`src/rtl/mac_acc_pkg.sv`:
```
// Shared types and constants for the MAC accumulate stage.
// Latency: n/a (declarations only).
// Backpressure: n/a.
package mac_acc_pkg;

  typedef enum logic [1:0] {
    IDLE = 2'd0,
    ACC  = 2'd1,
    DONE = 2'd2
  } state_e;

  // Accumulator width: result width plus guard bits.
  function automatic int acc_width(input int n, input int g);
    return n + g;
  endfunction

  // Largest positive N-bit two's complement value.
  function automatic int sat_max(input int n);
    return (1 << (n - 1)) - 1;
  endfunction

  // Most negative N-bit two's complement value.
  function automatic int sat_min(input int n);
    return -(1 << (n - 1));
  endfunction

endpackage

```
`src/rtl/mac_sat_narrow.sv`:
```
// Narrows the guard-extended accumulator to N bits and flags overflow.
// Latency: combinational.
// Backpressure: none. MAC_ACC_SATURATE_EN selects clamping, else truncation.
module mac_sat_narrow
  import mac_acc_pkg::*;
#(
  parameter int N = 8,
  parameter int G = 4
) (
  input  logic [N+G-1:0] acc_i,
  output logic [N-1:0]   res_o,
  output logic           ovf_o
);

  localparam int ACC_W = acc_width(N, G);

  logic [G:0] upper;

`ifdef MAC_ACC_SATURATE_EN
  localparam logic [N-1:0] SAT_MAX = N'(sat_max(N));
  localparam logic [N-1:0] SAT_MIN = N'(sat_min(N));
`endif

  // Value fits in N bits only when the top G+1 bits are all sign copies.
  always_comb begin
    upper = acc_i[ACC_W-1:N-1];
    ovf_o = ~((&upper) | ~(|upper));
`ifdef MAC_ACC_SATURATE_EN
    if (ovf_o) begin
      res_o = acc_i[ACC_W-1] ? SAT_MIN : SAT_MAX;
    end else begin
      res_o = acc_i[N-1:0];
    end
`else
    res_o = acc_i[N-1:0];
`endif
  end

endmodule

```
`src/rtl/mac_accumulate.sv`:
```
// Sums a stream of signed products onto a bias; emits the narrowed dot product on the last beat.
// Latency: acc_valid_o rises the cycle after the last beat is accepted.
// Backpressure: prod_ready_o low while a result waits in DONE; no bypass. Optional: MAC_ACC_SATURATE_EN.
module mac_accumulate
  import mac_acc_pkg::*;
#(
  parameter int N     = 8,
  parameter int G     = 4,
  parameter int LEN_W = 8
) (
  input  logic             clk,
  input  logic             rst,
  input  logic [N-1:0]     prod_i,
  input  logic             prod_valid_i,
  input  logic             prod_last_i,
  output logic             prod_ready_o,
  input  logic [N-1:0]     bias_i,
  output logic [N-1:0]     acc_o,
  output logic             acc_valid_o,
  input  logic             acc_ready_i,
  output logic [LEN_W-1:0] count_o,
  output logic             ovf_o
);

  localparam int ACC_W = acc_width(N, G);

  state_e             state_q, state_d;
  logic [ACC_W-1:0]   acc_q, acc_d;
  logic [LEN_W-1:0]   cnt_q, cnt_d;
  logic [N-1:0]       res_q, res_d;
  logic               ovf_q, ovf_d;
  logic [LEN_W-1:0]   count_q, count_d;

  logic               beat_acc;
  logic [ACC_W-1:0]   prod_sext;
  logic [ACC_W-1:0]   bias_sext;
  logic [ACC_W-1:0]   sum;
  logic [LEN_W-1:0]   cnt_new;
  logic [N-1:0]       res_n;
  logic               ovf_n;

  assign beat_acc = prod_valid_i & prod_ready_o;

  // Narrow the post-beat sum so the result registers load on the last beat's edge.
  mac_sat_narrow #(.N(N), .G(G)) u_narrow (
    .acc_i (sum),
    .res_o (res_n),
    .ovf_o (ovf_n)
  );

  // State register.
  always_ff @(posedge clk or posedge rst) begin
    if (rst) state_q <= IDLE;
    else     state_q <= state_d;
  end

  // Next-state: a last beat closes the vector; the consumer's accept reopens it.
  always_comb begin
    state_d = state_q;
    case (state_q)
      IDLE:    if (beat_acc) state_d = prod_last_i ? DONE : ACC;
      ACC:     if (beat_acc && prod_last_i) state_d = DONE;
      DONE:    if (acc_ready_i) state_d = IDLE;
      default: state_d = IDLE;
    endcase
  end

  // FSM outputs: handshakes are pure functions of state.
  always_comb begin
    prod_ready_o = (state_q != DONE);
    acc_valid_o  = (state_q == DONE);
  end

  // Datapath: seed with bias on the first beat, saturating beat counter, result capture.
  always_comb begin
    prod_sext = {{G{prod_i[N-1]}}, prod_i};
    bias_sext = {{G{bias_i[N-1]}}, bias_i};
    if (state_q == IDLE) begin
      sum     = bias_sext + prod_sext;
      cnt_new = LEN_W'(1);
    end else begin
      sum     = acc_q + prod_sext;
      cnt_new = (cnt_q == '1) ? cnt_q : cnt_q + LEN_W'(1);
    end
    acc_d   = acc_q;
    cnt_d   = cnt_q;
    res_d   = res_q;
    ovf_d   = ovf_q;
    count_d = count_q;
    if (beat_acc) begin
      acc_d = sum;
      cnt_d = cnt_new;
      if (prod_last_i) begin
        res_d   = res_n;
        ovf_d   = ovf_n;
        count_d = cnt_new;
      end
    end
  end

  // Accumulator, counter and result registers; reset drops any partial sum.
  always_ff @(posedge clk or posedge rst) begin
    if (rst) begin
      acc_q   <= '0;
      cnt_q   <= '0;
      res_q   <= '0;
      ovf_q   <= 1'b0;
      count_q <= '0;
    end else begin
      acc_q   <= acc_d;
      cnt_q   <= cnt_d;
      res_q   <= res_d;
      ovf_q   <= ovf_d;
      count_q <= count_d;
    end
  end

  assign acc_o   = res_q;
  assign ovf_o   = ovf_q;
  assign count_o = count_q;

endmodule

```
`config.mk`:
```
export PLATFORM = ihp-sg13g2
export DESIGN_NAME = mac_accumulate
export DESIGN_NICKNAME = d
export VERILOG_FILES = /design/src/rtl/mac_acc_pkg.sv /design/src/rtl/mac_sat_narrow.sv /design/src/rtl/mac_accumulate.sv
export SDC_FILE = /design/constraint.sdc
export NUM_CORES = 1
export LEC_CHECK = 0
export CAP_MARGIN = 20
export CORE_UTILIZATION = 30
export DETAILED_ROUTE_END_ITERATION = 16
export DONT_BUFFER_PORTS = 1
export GPL_ROUTABILITY_DRIVEN = 0
export PLACE_DENSITY = 0.45
export SKIP_LAST_GASP = 1
export SLEW_MARGIN = 10
export SYNTH_ARGS = -nofsm -noshare
export SYNTH_HDL_FRONTEND = slang
export SYNTH_SLANG_ARGS = --single-unit
```
`constraint.sdc`:
```
create_clock -name clk -period 1.9 [get_ports clk]
set_input_delay 0.285 -clock clk [delete_from_list [all_inputs] [get_ports clk]]
set_output_delay 0.285 -clock clk [all_outputs]
set_load 0.005 [all_outputs]
```
==> impl_metrics.xml, run 1 <==
<?xml version="1.0" encoding="UTF-8"?>
<metrics>
  <group name="routing">
    <metric name="drtIter0Drc" unit="">118</metric>
    <metric name="totalWireLength" unit="um">9420</metric>
    <metric name="via_to_cell_ratio" unit="">6.38</metric>
    <metric name="route.detailed.wl_per_inst" unit="um">26.2</metric>
    <metric name="detailroute.via_count" unit="">2289</metric>
    <metric name="detail-route-antenna-nets" unit="">0</metric>
    <metric name="drc_errors" unit="">0</metric>
    <metric name="detailedRoute.firstPassIterationCount" unit="">4</metric>
  </group>
  <group name="run_status">
    <metric name="outcome" unit="">completed</metric>
  </group>
  <group name="global_routing">
    <metric name="grt_use_total" unit="%">4.97</metric>
    <metric name="grt_first_pass_wirelength" unit="um">14600</metric>
    <metric name="grt-ovfl-total" unit="">0</metric>
    <metric name="grt_pass1_vias" unit="">2344</metric>
    <metric name="antenna_violations_before_repair" unit="">0</metric>
    <metric name="maximum_number_of_pins_on_one_net_before_global_route_repair" unit="">13</metric>
  </group>
  <group name="synthesis">
    <metric name="synth-simple-area-share" unit="%">23.1</metric>
    <metric name="synth.area.mux_share" unit="%">3.55</metric>
    <metric name="gate_count_post_synth" unit="">331</metric>
    <metric name="dominant_combinational_cell_family_by_area_after_synthesis" unit="">simple AND/OR/NAND/NOR gates</metric>
    <metric name="synth_compound_gate_area_share" unit="%">19.2</metric>
    <metric name="ys_top_cells_by_area" unit="">dfrbpq_1 40%, o21ai_1 7.8%, a21oi_1 5.9%, xnor2_1 5.4%, nand2_1 4.8%</metric>
    <metric name="synth_seq_cells" unit="">39</metric>
    <metric name="synth_cell_types" unit="">32</metric>
    <metric name="synth_seq_area_share" unit="%">39.8</metric>
    <metric name="mappedNetlistArea" unit="sq um">4800</metric>
    <metric name="post_synth.cell_area_avg" unit="sq um">14.5</metric>
    <metric name="synth.net_count" unit="">352</metric>
    <metric name="synth-warning-count" unit="">1</metric>
    <metric name="dominantRegCellSynth" unit="">dfrbpq_1</metric>
    <metric name="synthXorXnorAreaFrac" unit="%">8.17</metric>
    <metric name="synthDominantAreaCellType" unit="">dfrbpq_1</metric>
    <metric name="synth_top_area_share" unit="%">39.8</metric>
  </group>
  <group name="floorplan">
    <metric name="initial_utilization" unit="%">30.6</metric>
    <metric name="fp.dieArea" unit="sq um">26100</metric>
    <metric name="top_level_ports" unit="">40</metric>
    <metric name="core-area" unit="sq um">15700</metric>
    <metric name="placementRows" unit="">33</metric>
    <metric name="die_height" unit="um">161</metric>
    <metric name="die_width" unit="um">161</metric>
    <metric name="tap_cells" unit="">0</metric>
  </group>
  <group name="sta">
    <metric name="finalCritPeriodShare" unit="%">92.9</metric>
    <metric name="max_slew.worst_pin.slew" unit="ps">263</metric>
    <metric name="fin_setup_tns" unit="ps">0</metric>
    <metric name="finalMaxSlewViolations" unit="">0</metric>
    <metric name="setup_viol_count_final" unit="">0</metric>
    <metric name="timing.final.hold_violations" unit="">0</metric>
    <metric name="setup_slack" unit="ps">135</metric>
    <metric name="final.min_clock_period" unit="ps">1770</metric>
    <metric name="worst_clock_skew" unit="ps">7.13</metric>
    <metric name="slew-limit-headroom" unit="%">89.5</metric>
    <metric name="max_fanout_violation_count" unit="">0</metric>
    <metric name="max_freq" unit="GHz">0.567</metric>
  </group>
  <group name="layout">
    <metric name="post_route_cells_drive_above_1_share" unit="%">6.13</metric>
    <metric name="area_growth_syn_to_layout" unit="%">4.35</metric>
    <metric name="fillerInstances" unit="">1087</metric>
    <metric name="nets" unit="">381</metric>
    <metric name="register_area" unit="sq um">1910</metric>
    <metric name="multi_input_comb_area" unit="sq um">2600</metric>
    <metric name="num_antenna_cells" unit="">0</metric>
    <metric name="layout_common_cells" unit="">41 x o21ai_1, 38 x dfrbpq_1, 32 x nand2_1, 32 x buf_1, 31 x a21oi_1</metric>
    <metric name="post_layout_nonfiller_instances" unit="">359</metric>
    <metric name="layout.cells.most_common" unit="">o21ai_1</metric>
  </group>
  <group name="setup_path">
    <metric name="crit_required" unit="ps">1990</metric>
    <metric name="worstSetupPathType" unit="">register to register</metric>
    <metric name="critPathArrivalTime" unit="ps">1860</metric>
    <metric name="critPathMaxFanout" unit="">4</metric>
    <metric name="timing.critical_path.to_type" unit="">register</metric>
    <metric name="worst_setup_path_start_kind" unit="">register</metric>
  </group>
  <group name="cts">
    <metric name="max-clock-path-buffers" unit="">2</metric>
    <metric name="maximum_level_of_the_cts_h_tree" unit="">3</metric>
    <metric name="clock_tree_from_tritoncts" unit="">done</metric>
    <metric name="clkSinkCount" unit="">39</metric>
    <metric name="root_buffer" unit="">buf_4</metric>
    <metric name="number_of_buffers_inserted_during_clock_tree_synthesis" unit="">9</metric>
    <metric name="clkLatencyLatePin" unit="ps">230</metric>
    <metric name="clk_transition_reported_paths" unit="ps">40</metric>
    <metric name="ctsHoldBuffers" unit="">0</metric>
  </group>
  <group name="power">
    <metric name="power_density" unit="nW/um^2">594</metric>
    <metric name="power.share.switching" unit="%">28.6</metric>
    <metric name="vdd_ir_drop_max" unit="mV">11.0</metric>
    <metric name="totalPowerFinal" unit="mW">2.97</metric>
    <metric name="internal" unit="mW">2.12</metric>
    <metric name="share_of_total_power_in_combinational_logic" unit="%">31.9</metric>
    <metric name="sequentialPowerShare" unit="%">55.8</metric>
    <metric name="static-leakage-power" unit="nW">677</metric>
    <metric name="clock_power_share" unit="%">12.3</metric>
    <metric name="total_switching_power" unit="mW">0.850</metric>
  </group>
  <group name="place">
    <metric name="dpl.hpwl" unit="um">7340</metric>
    <metric name="post-place-ws" unit="ps">-1.12</metric>
    <metric name="number_of_placed_instances_taps_included" unit="">344</metric>
    <metric name="place.port_buffers" unit="">0</metric>
  </group>
  <group name="flow_run">
    <metric name="max-cap-violations" unit="">0</metric>
  </group>
  <group name="min_path">
    <metric name="worst_hold_path_type" unit="">primary input to register</metric>
  </group>
</metrics>
[cell usage after synthesis (2+ instances only)]
master,instances
nor3_1,13
a21o_1,11
inv_1,18
buf_8,3
nor2_1,27
o21ai_1,41
mux2_1,5
a221oi_1,6
and2_1,15
nor4_1,4
nand3b_1,3
a22oi_1,4
nand4_1,2
dfrbpq_1,39
xnor2_1,18
buf_1,9
nor2b_1,4
mux2_2,4
a21oi_1,31
or2_1,8
nand2_1,32
nand3_1,9
buf_4,3
buf_2,2
nand2b_1,5
xor2_1,9
[power groups by stage]
stage	clock network, mW	registers, mW	logic (mW)
global placement	0	1.68	0.911
detailed placement	0	1.68	0.916
CTS	0.383	1.66	0.919
global route	0.412	1.69	1.07
finish	0.366	1.66	0.948
floorplan	0	1.61	0.781
[critical path, cell delays in order, from the launching register on]
cell and delay [ps]:
dfrbpq_2 210, a22oi_1 140, nor2_2 80, a221oi_1 130, buf_2 120, nand4_1 100, nand3_1 90, buf_2 120
buf_1 90, mux2_2 180, a22oi_1 80, nand2b_1 80, o21ai_1 70, a221oi_1 130
[layout make-up]
cell class,count,area share [%]
sequential,39,38.2
multi-input combinational,257,51.8
timing repair buffer,35,5.29
clock buffer,9,2.61
inverter,18,1.96
clock inverter,1,0.109
[through the flow]
stage	util (%)	area [sq um]	hold slack, ps
floorplan	-	4800	265
global placement	30.8	4830	284
detailed placement	30.8	4830	284
CTS	31.6	4960	121
global route	31.9	5010	101
finish	31.9	5010	134
[routing by layer]
metal / global-route usage [%] / vias up / routed length, um
Metal4: 0 / 0 / 55
Metal3: 8.26 / 21 / 4210
Metal5: 0 / - / 0
Metal2: 12.0 / 1049 / 5160
Metal1: - / 1219 / -
[worst paths after layout]
path	end	slack (ps)	from	depth (start not counted)
max in group asynchronous	acc_q[11]	1050	rst	3
worst min-delay path	state_q[1]	130	acc_ready_i	1
worst min register to register	cnt_q[1]	300	cnt_q[1]	2
min in group asynchronous	cnt_q[4]	290	rst	1
worst max-delay path	ovf_o	130	acc_q[1]	13
worst max register to register	ovf_o	130	acc_q[1]	13
[kinds of logic (layout without fill, tap and decap cells)]
logic type,Yosys count,in the layout
mux,9,9
simple gates,128,128
buf+inv,35,63
compound gates,93,93
flops,39,39
xor+xnor,27,27
[sequential cells by signal, indices dropped and copies added (netlist names)]
register	flops
count_o	8
cnt_q	8
acc_o	8
state_q	2
acc_q	12
ovf_o	1
[repair_timing]
item / 4_1_cts / 5_1_grt
gates resized for setup: 0 / 2
setup buffers: 0 / 5
endpoints found under the setup margin: 0 / 8
Power figures use the tool's default switching activity.
==> inputs of run 2 (changes only) <==
--- a/config.mk
+++ b/config.mk
@@ -10,9 +10,9 @@
 export DETAILED_ROUTE_END_ITERATION = 16
 export DONT_BUFFER_PORTS = 1
 export GPL_ROUTABILITY_DRIVEN = 0
-export PLACE_DENSITY = 0.45
+export PLACE_DENSITY = 0.52
 export SKIP_LAST_GASP = 1
-export SLEW_MARGIN = 10
+export SLEW_MARGIN = 30
 export SYNTH_ARGS = -nofsm -noshare
 export SYNTH_HDL_FRONTEND = slang
 export SYNTH_SLANG_ARGS = --single-unit
==> run 2 against run 1 <==
Compared with the run above: sequential power hardly changed; global-route usage shrank 0.16 points; setup slack better by 15 ps; wire length shrank 3.8%; maximum frequency is 0.83% higher; register-to-register slack about the same; sequential share of layout area barely moved; worst hold slack gained 9.5 ps; via count decreased by 0.57%; critical endpoint unchanged; largest cell class unchanged.
==> impl_metrics.xml, run 2 (synthesis gave the netlist of run 1 again) <==
<?xml version="1.0" encoding="UTF-8"?>
<metrics>
  <group name="sta">
    <metric name="fin_worst_hold_slack" unit="ps">144</metric>
    <metric name="slew-limit-headroom" unit="%">83.1</metric>
    <metric name="finalCritPeriodShare" unit="%">92.1</metric>
    <metric name="setup_viol_count_final" unit="">0</metric>
    <metric name="max_slew.worst_pin.slew" unit="ps">425</metric>
    <metric name="timing.final.hold_violations" unit="">0</metric>
    <metric name="final.min_clock_period" unit="ps">1750</metric>
    <metric name="max_freq" unit="GHz">0.571</metric>
    <metric name="fin_setup_tns" unit="ps">0</metric>
    <metric name="finalMaxSlewViolations" unit="">0</metric>
    <metric name="worst_clock_skew" unit="ps">6.05</metric>
    <metric name="max_fanout_violation_count" unit="">0</metric>
  </group>
  <group name="min_path">
    <metric name="worst_hold_path_type" unit="">primary input to register</metric>
  </group>
  <group name="layout">
    <metric name="largest_reg_flops" unit="">12</metric>
    <metric name="post_layout_nonfiller_instances" unit="">358</metric>
    <metric name="postLayoutCellArea" unit="sq um">5020</metric>
    <metric name="nets" unit="">380</metric>
    <metric name="num_antenna_cells" unit="">0</metric>
    <metric name="largest_register" unit="">acc_q</metric>
    <metric name="post_route_cells_drive_above_1_share" unit="%">6.70</metric>
    <metric name="layout.cells.most_common" unit="">o21ai_1</metric>
    <metric name="area_growth_syn_to_layout" unit="%">4.50</metric>
    <metric name="layout_common_cells" unit="">41 x o21ai_1, 37 x dfrbpq_1, 32 x nand2_1, 31 x a21oi_1, 31 x buf_1</metric>
  </group>
  <group name="place">
    <metric name="area_after_dpl" unit="sq um">4800</metric>
    <metric name="number_of_placed_instances_taps_included" unit="">339</metric>
    <metric name="place.port_buffers" unit="">0</metric>
    <metric name="dpl.hpwl" unit="um">7160</metric>
  </group>
  <group name="global_routing">
    <metric name="grt_first_pass_wirelength" unit="um">14500</metric>
    <metric name="antenna_violations_before_repair" unit="">0</metric>
    <metric name="grt-ovfl-total" unit="">0</metric>
    <metric name="grt_pass1_vias" unit="">2351</metric>
    <metric name="grt_use_total" unit="%">4.81</metric>
    <metric name="maximum_number_of_pins_on_one_net_before_global_route_repair" unit="">13</metric>
  </group>
  <group name="setup_path">
    <metric name="critPathArrivalTime" unit="ps">1830</metric>
    <metric name="crit_path_cell_trace" unit="">a22oi_1 &gt; nor2_2 &gt; a221oi_1 &gt; buf_2 &gt; nand4_1 &gt; nand3_1 &gt; buf_1 &gt; mux2_2 &gt; a22oi_1 &gt; nand2b_1 &gt; o21ai_1 &gt; a221oi_1</metric>
    <metric name="crit_required" unit="ps">1980</metric>
    <metric name="cpMaxStageDelayCell" unit="">dfrbpq_2</metric>
    <metric name="cp.buffers_inverters" unit="">2</metric>
    <metric name="worst_setup_path_start_kind" unit="">register</metric>
    <metric name="timing.critical_path.to_type" unit="">register</metric>
    <metric name="worst_path_largest_cell_delay" unit="ps">200</metric>
    <metric name="critPathMaxFanout" unit="">6</metric>
    <metric name="worstSetupPathType" unit="">register to register</metric>
    <metric name="critPathTopFamily" unit="">compound AO/OA/AOI/OAI gates</metric>
  </group>
  <group name="run_status">
    <metric name="outcome" unit="">completed</metric>
  </group>
  <group name="routing">
    <metric name="wl_metal2" unit="um">4670</metric>
    <metric name="metal4_wirelength" unit="um">116</metric>
    <metric name="drtIter0Drc" unit="">132</metric>
    <metric name="route.detailed.wl_per_inst" unit="um">25.3</metric>
    <metric name="detailroute.via_count" unit="">2276</metric>
    <metric name="detailedRoute.firstPassIterationCount" unit="">4</metric>
    <metric name="detail-route-antenna-nets" unit="">0</metric>
    <metric name="totalWireLength" unit="um">9060</metric>
    <metric name="drc_errors" unit="">0</metric>
    <metric name="via_to_cell_ratio" unit="">6.36</metric>
    <metric name="metal3_length" unit="um">4280</metric>
  </group>
  <group name="cts">
    <metric name="number_of_buffers_inserted_during_clock_tree_synthesis" unit="">9</metric>
    <metric name="clkLatencyLatePin" unit="ps">220</metric>
    <metric name="max-clock-path-buffers" unit="">2</metric>
    <metric name="maximum_level_of_the_cts_h_tree" unit="">3</metric>
    <metric name="root_buffer" unit="">buf_4</metric>
    <metric name="clock_tree_from_tritoncts" unit="">done</metric>
    <metric name="clkSinkCount" unit="">39</metric>
    <metric name="clk_transition_reported_paths" unit="ps">40</metric>
  </group>
  <group name="floorplan">
    <metric name="die_width" unit="um">161</metric>
    <metric name="placementRows" unit="">33</metric>
    <metric name="fp.dieArea" unit="sq um">26100</metric>
    <metric name="core-area" unit="sq um">15700</metric>
    <metric name="top_level_ports" unit="">40</metric>
    <metric name="tap_cells" unit="">0</metric>
    <metric name="die_height" unit="um">161</metric>
    <metric name="initial_utilization" unit="%">30.6</metric>
  </group>
  <group name="power">
    <metric name="static-leakage-power" unit="nW">683</metric>
    <metric name="power_density" unit="nW/um^2">594</metric>
    <metric name="vdd_ir_drop_max" unit="mV">5.93</metric>
  </group>
  <group name="flow_run">
    <metric name="max-cap-violations" unit="">0</metric>
  </group>
</metrics>
==> run 2: metal layers <==
| layer | track usage (%) | part of all wire [%] |
|---|---|---|
| Metal2 | 11.3 | 51 |
| Metal3 | 8.30 | 47 |
| Metal4 | 0 | 1.3 |
| Metal5 | 0 | 0 |
==> run 2: timing repair <==
action | CTS | global route
setup endpoints to repair | 0 | 8
hold buffers | 0 | 0
setup buffers | 0 | 10
resized for setup | 0 | 4
==> run 2: final cells by class <==
cell class	instances	area (sq um)
fill	1054	10700
inverter	18	98.0
clock inverter	1	5.44
clock buffer	9	131
timing repair buffer	34	267
multi-input combinational	257	2600
sequential	39	1910
==> run 2: power breakdown <==
part           internal, mW  switching, mW
clock network         0.175          0.181
registers              1.49          0.170
logic                 0.464          0.495
total                  2.13          0.846
==> run 2: path summary, 6_finish.rpt <==
kind	start	slack, ps	endpoint	depth (start not counted)
min in group asynchronous	rst	330	ovf_o	1
max in group asynchronous	rst	1100	acc_o[2]	3
worst max register to register	acc_q[1]	150	ovf_o	12
worst min register to register	state_q[1]	290	state_q[0]	1
worst min-delay path	acc_ready_i	140	state_q[1]	1
worst max-delay path	acc_q[1]	150	ovf_o	12
==> run 2: metrics by stage <==
stage | setup slack, ps | total power, mW | util, %
5_1_grt | -31.4 | 3.18 | 32.0
2_1_floorplan | 192 | 2.39 | -
3_5_place_dp | 67.8 | 2.58 | 30.6
4_1_cts | 105 | 2.95 | 31.5
6_report | 150 | 2.98 | 32.0
3_3_place_gp | 123 | 2.58 | 30.6
==> inputs of run 3 (changes only) <==
==> constraint.sdc (replaced) <==
create_clock -name clk -period 1.7 [get_ports clk]
set_input_delay 0.255 -clock clk [delete_from_list [all_inputs] [get_ports clk]]
set_output_delay 0.255 -clock clk [all_outputs]
set_load 0.005 [all_outputs]
==> run 3 against run 2 <==
Compared with the run above: the run now ends with setup timing unresolved; wire length rose by 1.5%; first-iteration DRC count rose by 1.5%; via count rose by 2.7%; global-route usage rose by 0.099 points; clock skew fell by 3.1 ps; sequential share of layout area fell by 1.5 points; die area did not move; critical path type unchanged.
==> impl_metrics.xml, run 3 (synthesis gave the netlist of run 1 again) <==
<?xml version="1.0" encoding="UTF-8"?>
<metrics>
  <group name="power">
    <metric name="vdd_ir_drop_max" unit="mV">14.4</metric>
    <metric name="internal" unit="mW">2.45</metric>
    <metric name="sequentialPowerShare" unit="%">53.5</metric>
    <metric name="clock_power_share" unit="%">11.7</metric>
    <metric name="power.share.switching" unit="%">28.5</metric>
    <metric name="total_switching_power" unit="mW">0.977</metric>
    <metric name="static-leakage-power" unit="nW">672</metric>
    <metric name="share_of_total_power_in_combinational_logic" unit="%">34.8</metric>
    <metric name="power_density" unit="nW/um^2">656</metric>
  </group>
  <group name="global_routing">
    <metric name="antenna_violations_before_repair" unit="">0</metric>
    <metric name="grt-ovfl-total" unit="">0</metric>
    <metric name="grt_use_total" unit="%">4.91</metric>
    <metric name="grt_first_pass_wirelength" unit="um">14800</metric>
    <metric name="maximum_number_of_pins_on_one_net_before_global_route_repair" unit="">13</metric>
    <metric name="grt_pass1_vias" unit="">2372</metric>
  </group>
  <group name="setup_path">
    <metric name="critPathArrivalTime" unit="ps">1800</metric>
    <metric name="timing.critical_path.to_type" unit="">register</metric>
    <metric name="worstSetupPathType" unit="">register to register</metric>
    <metric name="worst_setup_path_start_kind" unit="">register</metric>
    <metric name="critPathMaxFanout" unit="">5</metric>
    <metric name="crit_required" unit="ps">1790</metric>
  </group>
  <group name="cts">
    <metric name="number_of_buffers_inserted_during_clock_tree_synthesis" unit="">9</metric>
    <metric name="clkSinkCount" unit="">39</metric>
    <metric name="clock_tree_from_tritoncts" unit="">done</metric>
    <metric name="maximum_level_of_the_cts_h_tree" unit="">3</metric>
    <metric name="clk_transition_reported_paths" unit="ps">40</metric>
    <metric name="root_buffer" unit="">buf_4</metric>
    <metric name="clkLatencyLatePin" unit="ps">230</metric>
    <metric name="max-clock-path-buffers" unit="">2</metric>
  </group>
  <group name="layout">
    <metric name="nets" unit="">404</metric>
    <metric name="layout_common_cells" unit="">51 x buf_1, 41 x o21ai_1, 38 x dfrbpq_1, 31 x nand2_1, 28 x a21oi_1</metric>
    <metric name="layout.cells.most_common" unit="">buf_1</metric>
    <metric name="postLayoutCellArea" unit="sq um">5220</metric>
    <metric name="area_growth_syn_to_layout" unit="%">8.81</metric>
    <metric name="num_antenna_cells" unit="">0</metric>
    <metric name="post_layout_nonfiller_instances" unit="">382</metric>
    <metric name="post_route_cells_drive_above_1_share" unit="%">8.90</metric>
    <metric name="largest_reg_flops" unit="">12</metric>
    <metric name="largest_register" unit="">acc_q</metric>
  </group>
  <group name="place">
    <metric name="area_after_dpl" unit="sq um">4940</metric>
    <metric name="post-place-ws" unit="ps">-142</metric>
    <metric name="dpl.hpwl" unit="um">7210</metric>
    <metric name="place.port_buffers" unit="">0</metric>
    <metric name="number_of_placed_instances_taps_included" unit="">359</metric>
  </group>
  <group name="routing">
    <metric name="totalWireLength" unit="um">9200</metric>
    <metric name="detailroute.via_count" unit="">2338</metric>
    <metric name="drc_errors" unit="">0</metric>
    <metric name="detail-route-antenna-nets" unit="">0</metric>
    <metric name="detailedRoute.firstPassIterationCount" unit="">4</metric>
    <metric name="drtIter0Drc" unit="">134</metric>
    <metric name="route.detailed.wl_per_inst" unit="um">24.1</metric>
    <metric name="via_to_cell_ratio" unit="">6.12</metric>
  </group>
  <group name="sta">
    <metric name="max_fanout_violation_count" unit="">0</metric>
    <metric name="finalCritPeriodShare" unit="%">101</metric>
    <metric name="setup_slack" unit="ps">-14.0</metric>
    <metric name="rsz0062_at_grt" unit="">true</metric>
    <metric name="fin_setup_tns" unit="ps">-14.0</metric>
    <metric name="finalMaxSlewViolations" unit="">0</metric>
    <metric name="worst_clock_skew" unit="ps">2.92</metric>
    <metric name="slew-limit-headroom" unit="%">90.3</metric>
    <metric name="max_freq" unit="GHz">0.583</metric>
    <metric name="setup_viol_count_final" unit="">1</metric>
    <metric name="final.min_clock_period" unit="ps">1710</metric>
    <metric name="max_slew.worst_pin.slew" unit="ps">244</metric>
    <metric name="timing.final.hold_violations" unit="">0</metric>
  </group>
  <group name="floorplan">
    <metric name="top_level_ports" unit="">40</metric>
    <metric name="placementRows" unit="">33</metric>
    <metric name="die_width" unit="um">161</metric>
    <metric name="core-area" unit="sq um">15700</metric>
    <metric name="initial_utilization" unit="%">30.6</metric>
    <metric name="die_height" unit="um">161</metric>
    <metric name="tap_cells" unit="">0</metric>
    <metric name="fp.dieArea" unit="sq um">26100</metric>
  </group>
  <group name="flow_run">
    <metric name="max-cap-violations" unit="">0</metric>
  </group>
  <group name="min_path">
    <metric name="worst_hold_path_type" unit="">primary input to register</metric>
  </group>
  <group name="run_status">
    <metric name="outcome" unit="">complete, but fails checks</metric>
    <metric name="violations_in_the_final_reports" unit="">setup timing</metric>
  </group>
</metrics>
-- run 3: cell count changes in the layout (fill, tap and decap cells not counted), moves of 2 or more --
cell | before | now
nor3_1 | 13 | 11
buf_2 | 2 | 6
a21oi_1 | 31 | 28
buf_1 | 31 | 51
a21oi_2 | 0 | 3
nor3_2 | 0 | 2
-- run 3: final timing paths --
check / cells after the start / slack, ps / end / start
max: 12 / -10 / ovf_o / acc_q[1]
min: 1 / 100 / state_q[1] / acc_ready_i
max reg2reg: 12 / -10 / ovf_o / acc_q[1]
min reg2reg: 2 / 290 / cnt_q[1] / cnt_q[1]
max in group asynchronous: 3 / 970 / count_o[4] / rst
min in group asynchronous: 1 / 350 / cnt_q[5] / rst
-- run 3: repair_timing --
action                     4_1_cts  5_1_grt
setup endpoints to repair        4       19
hold buffers                     0        0
resized for setup                3        7
pin swaps                        9       15
setup buffers                   12        2
-- run 3: area by class of cell --
class,count,area [sq um]
Sequential cell,39,1910
Clock buffer,9,131
Timing Repair Buffer,58,439
Inverter,18,98.0
Multi-Input combinational cell,257,2640
Clock inverter,1,5.44
Fill cell,1047,10500
-- run 3: critical path, stage by stage, from the launching register on --
cell and delay (ps):
dfrbpq_2 190, a22oi_1 110, nor2_2 70, buf_1 70, a21oi_1 140, nand4_1 150, nand3_1 140, buf_1 110
mux2_2 190, xnor2_1 110, o21ai_1 90, nor2b_1 80, a221oi_1 140
-- run 3: through the flow --
step / power, mW / hold WS, ps / util (%)
3_5_place_dp: 2.95 / 286 / 31.5
2_1_floorplan: 2.67 / 265 / -
5_1_grt: 3.68 / 72.5 / 33.3
3_3_place_gp: 2.95 / 285 / 31.5
4_1_cts: 3.43 / 87.3 / 33.0
6_report: 3.43 / 104 / 33.3
-- run 3: layer usage --
layer   vias up  share of wire, %  wire, um  GRT usage [%]
Metal3       20                45      4180           8.30
Metal2     1047                53      4900           11.7
Metal4        0               1.3       116              0
Metal5        -                 0         0              0
Metal1     1271                 -         -              -
-- run 3: power groups by stage --
stage | Combinational, mW | Sequential [mW] | Clock [mW]
after CTS | 1.16 | 1.85 | 0.422
after floorplan | 0.873 | 1.80 | 0
after detailed placement | 1.10 | 1.86 | 0
after global routing | 1.34 | 1.88 | 0.458
after global placement | 1.09 | 1.86 | 0
final | 1.19 | 1.83 | 0.402
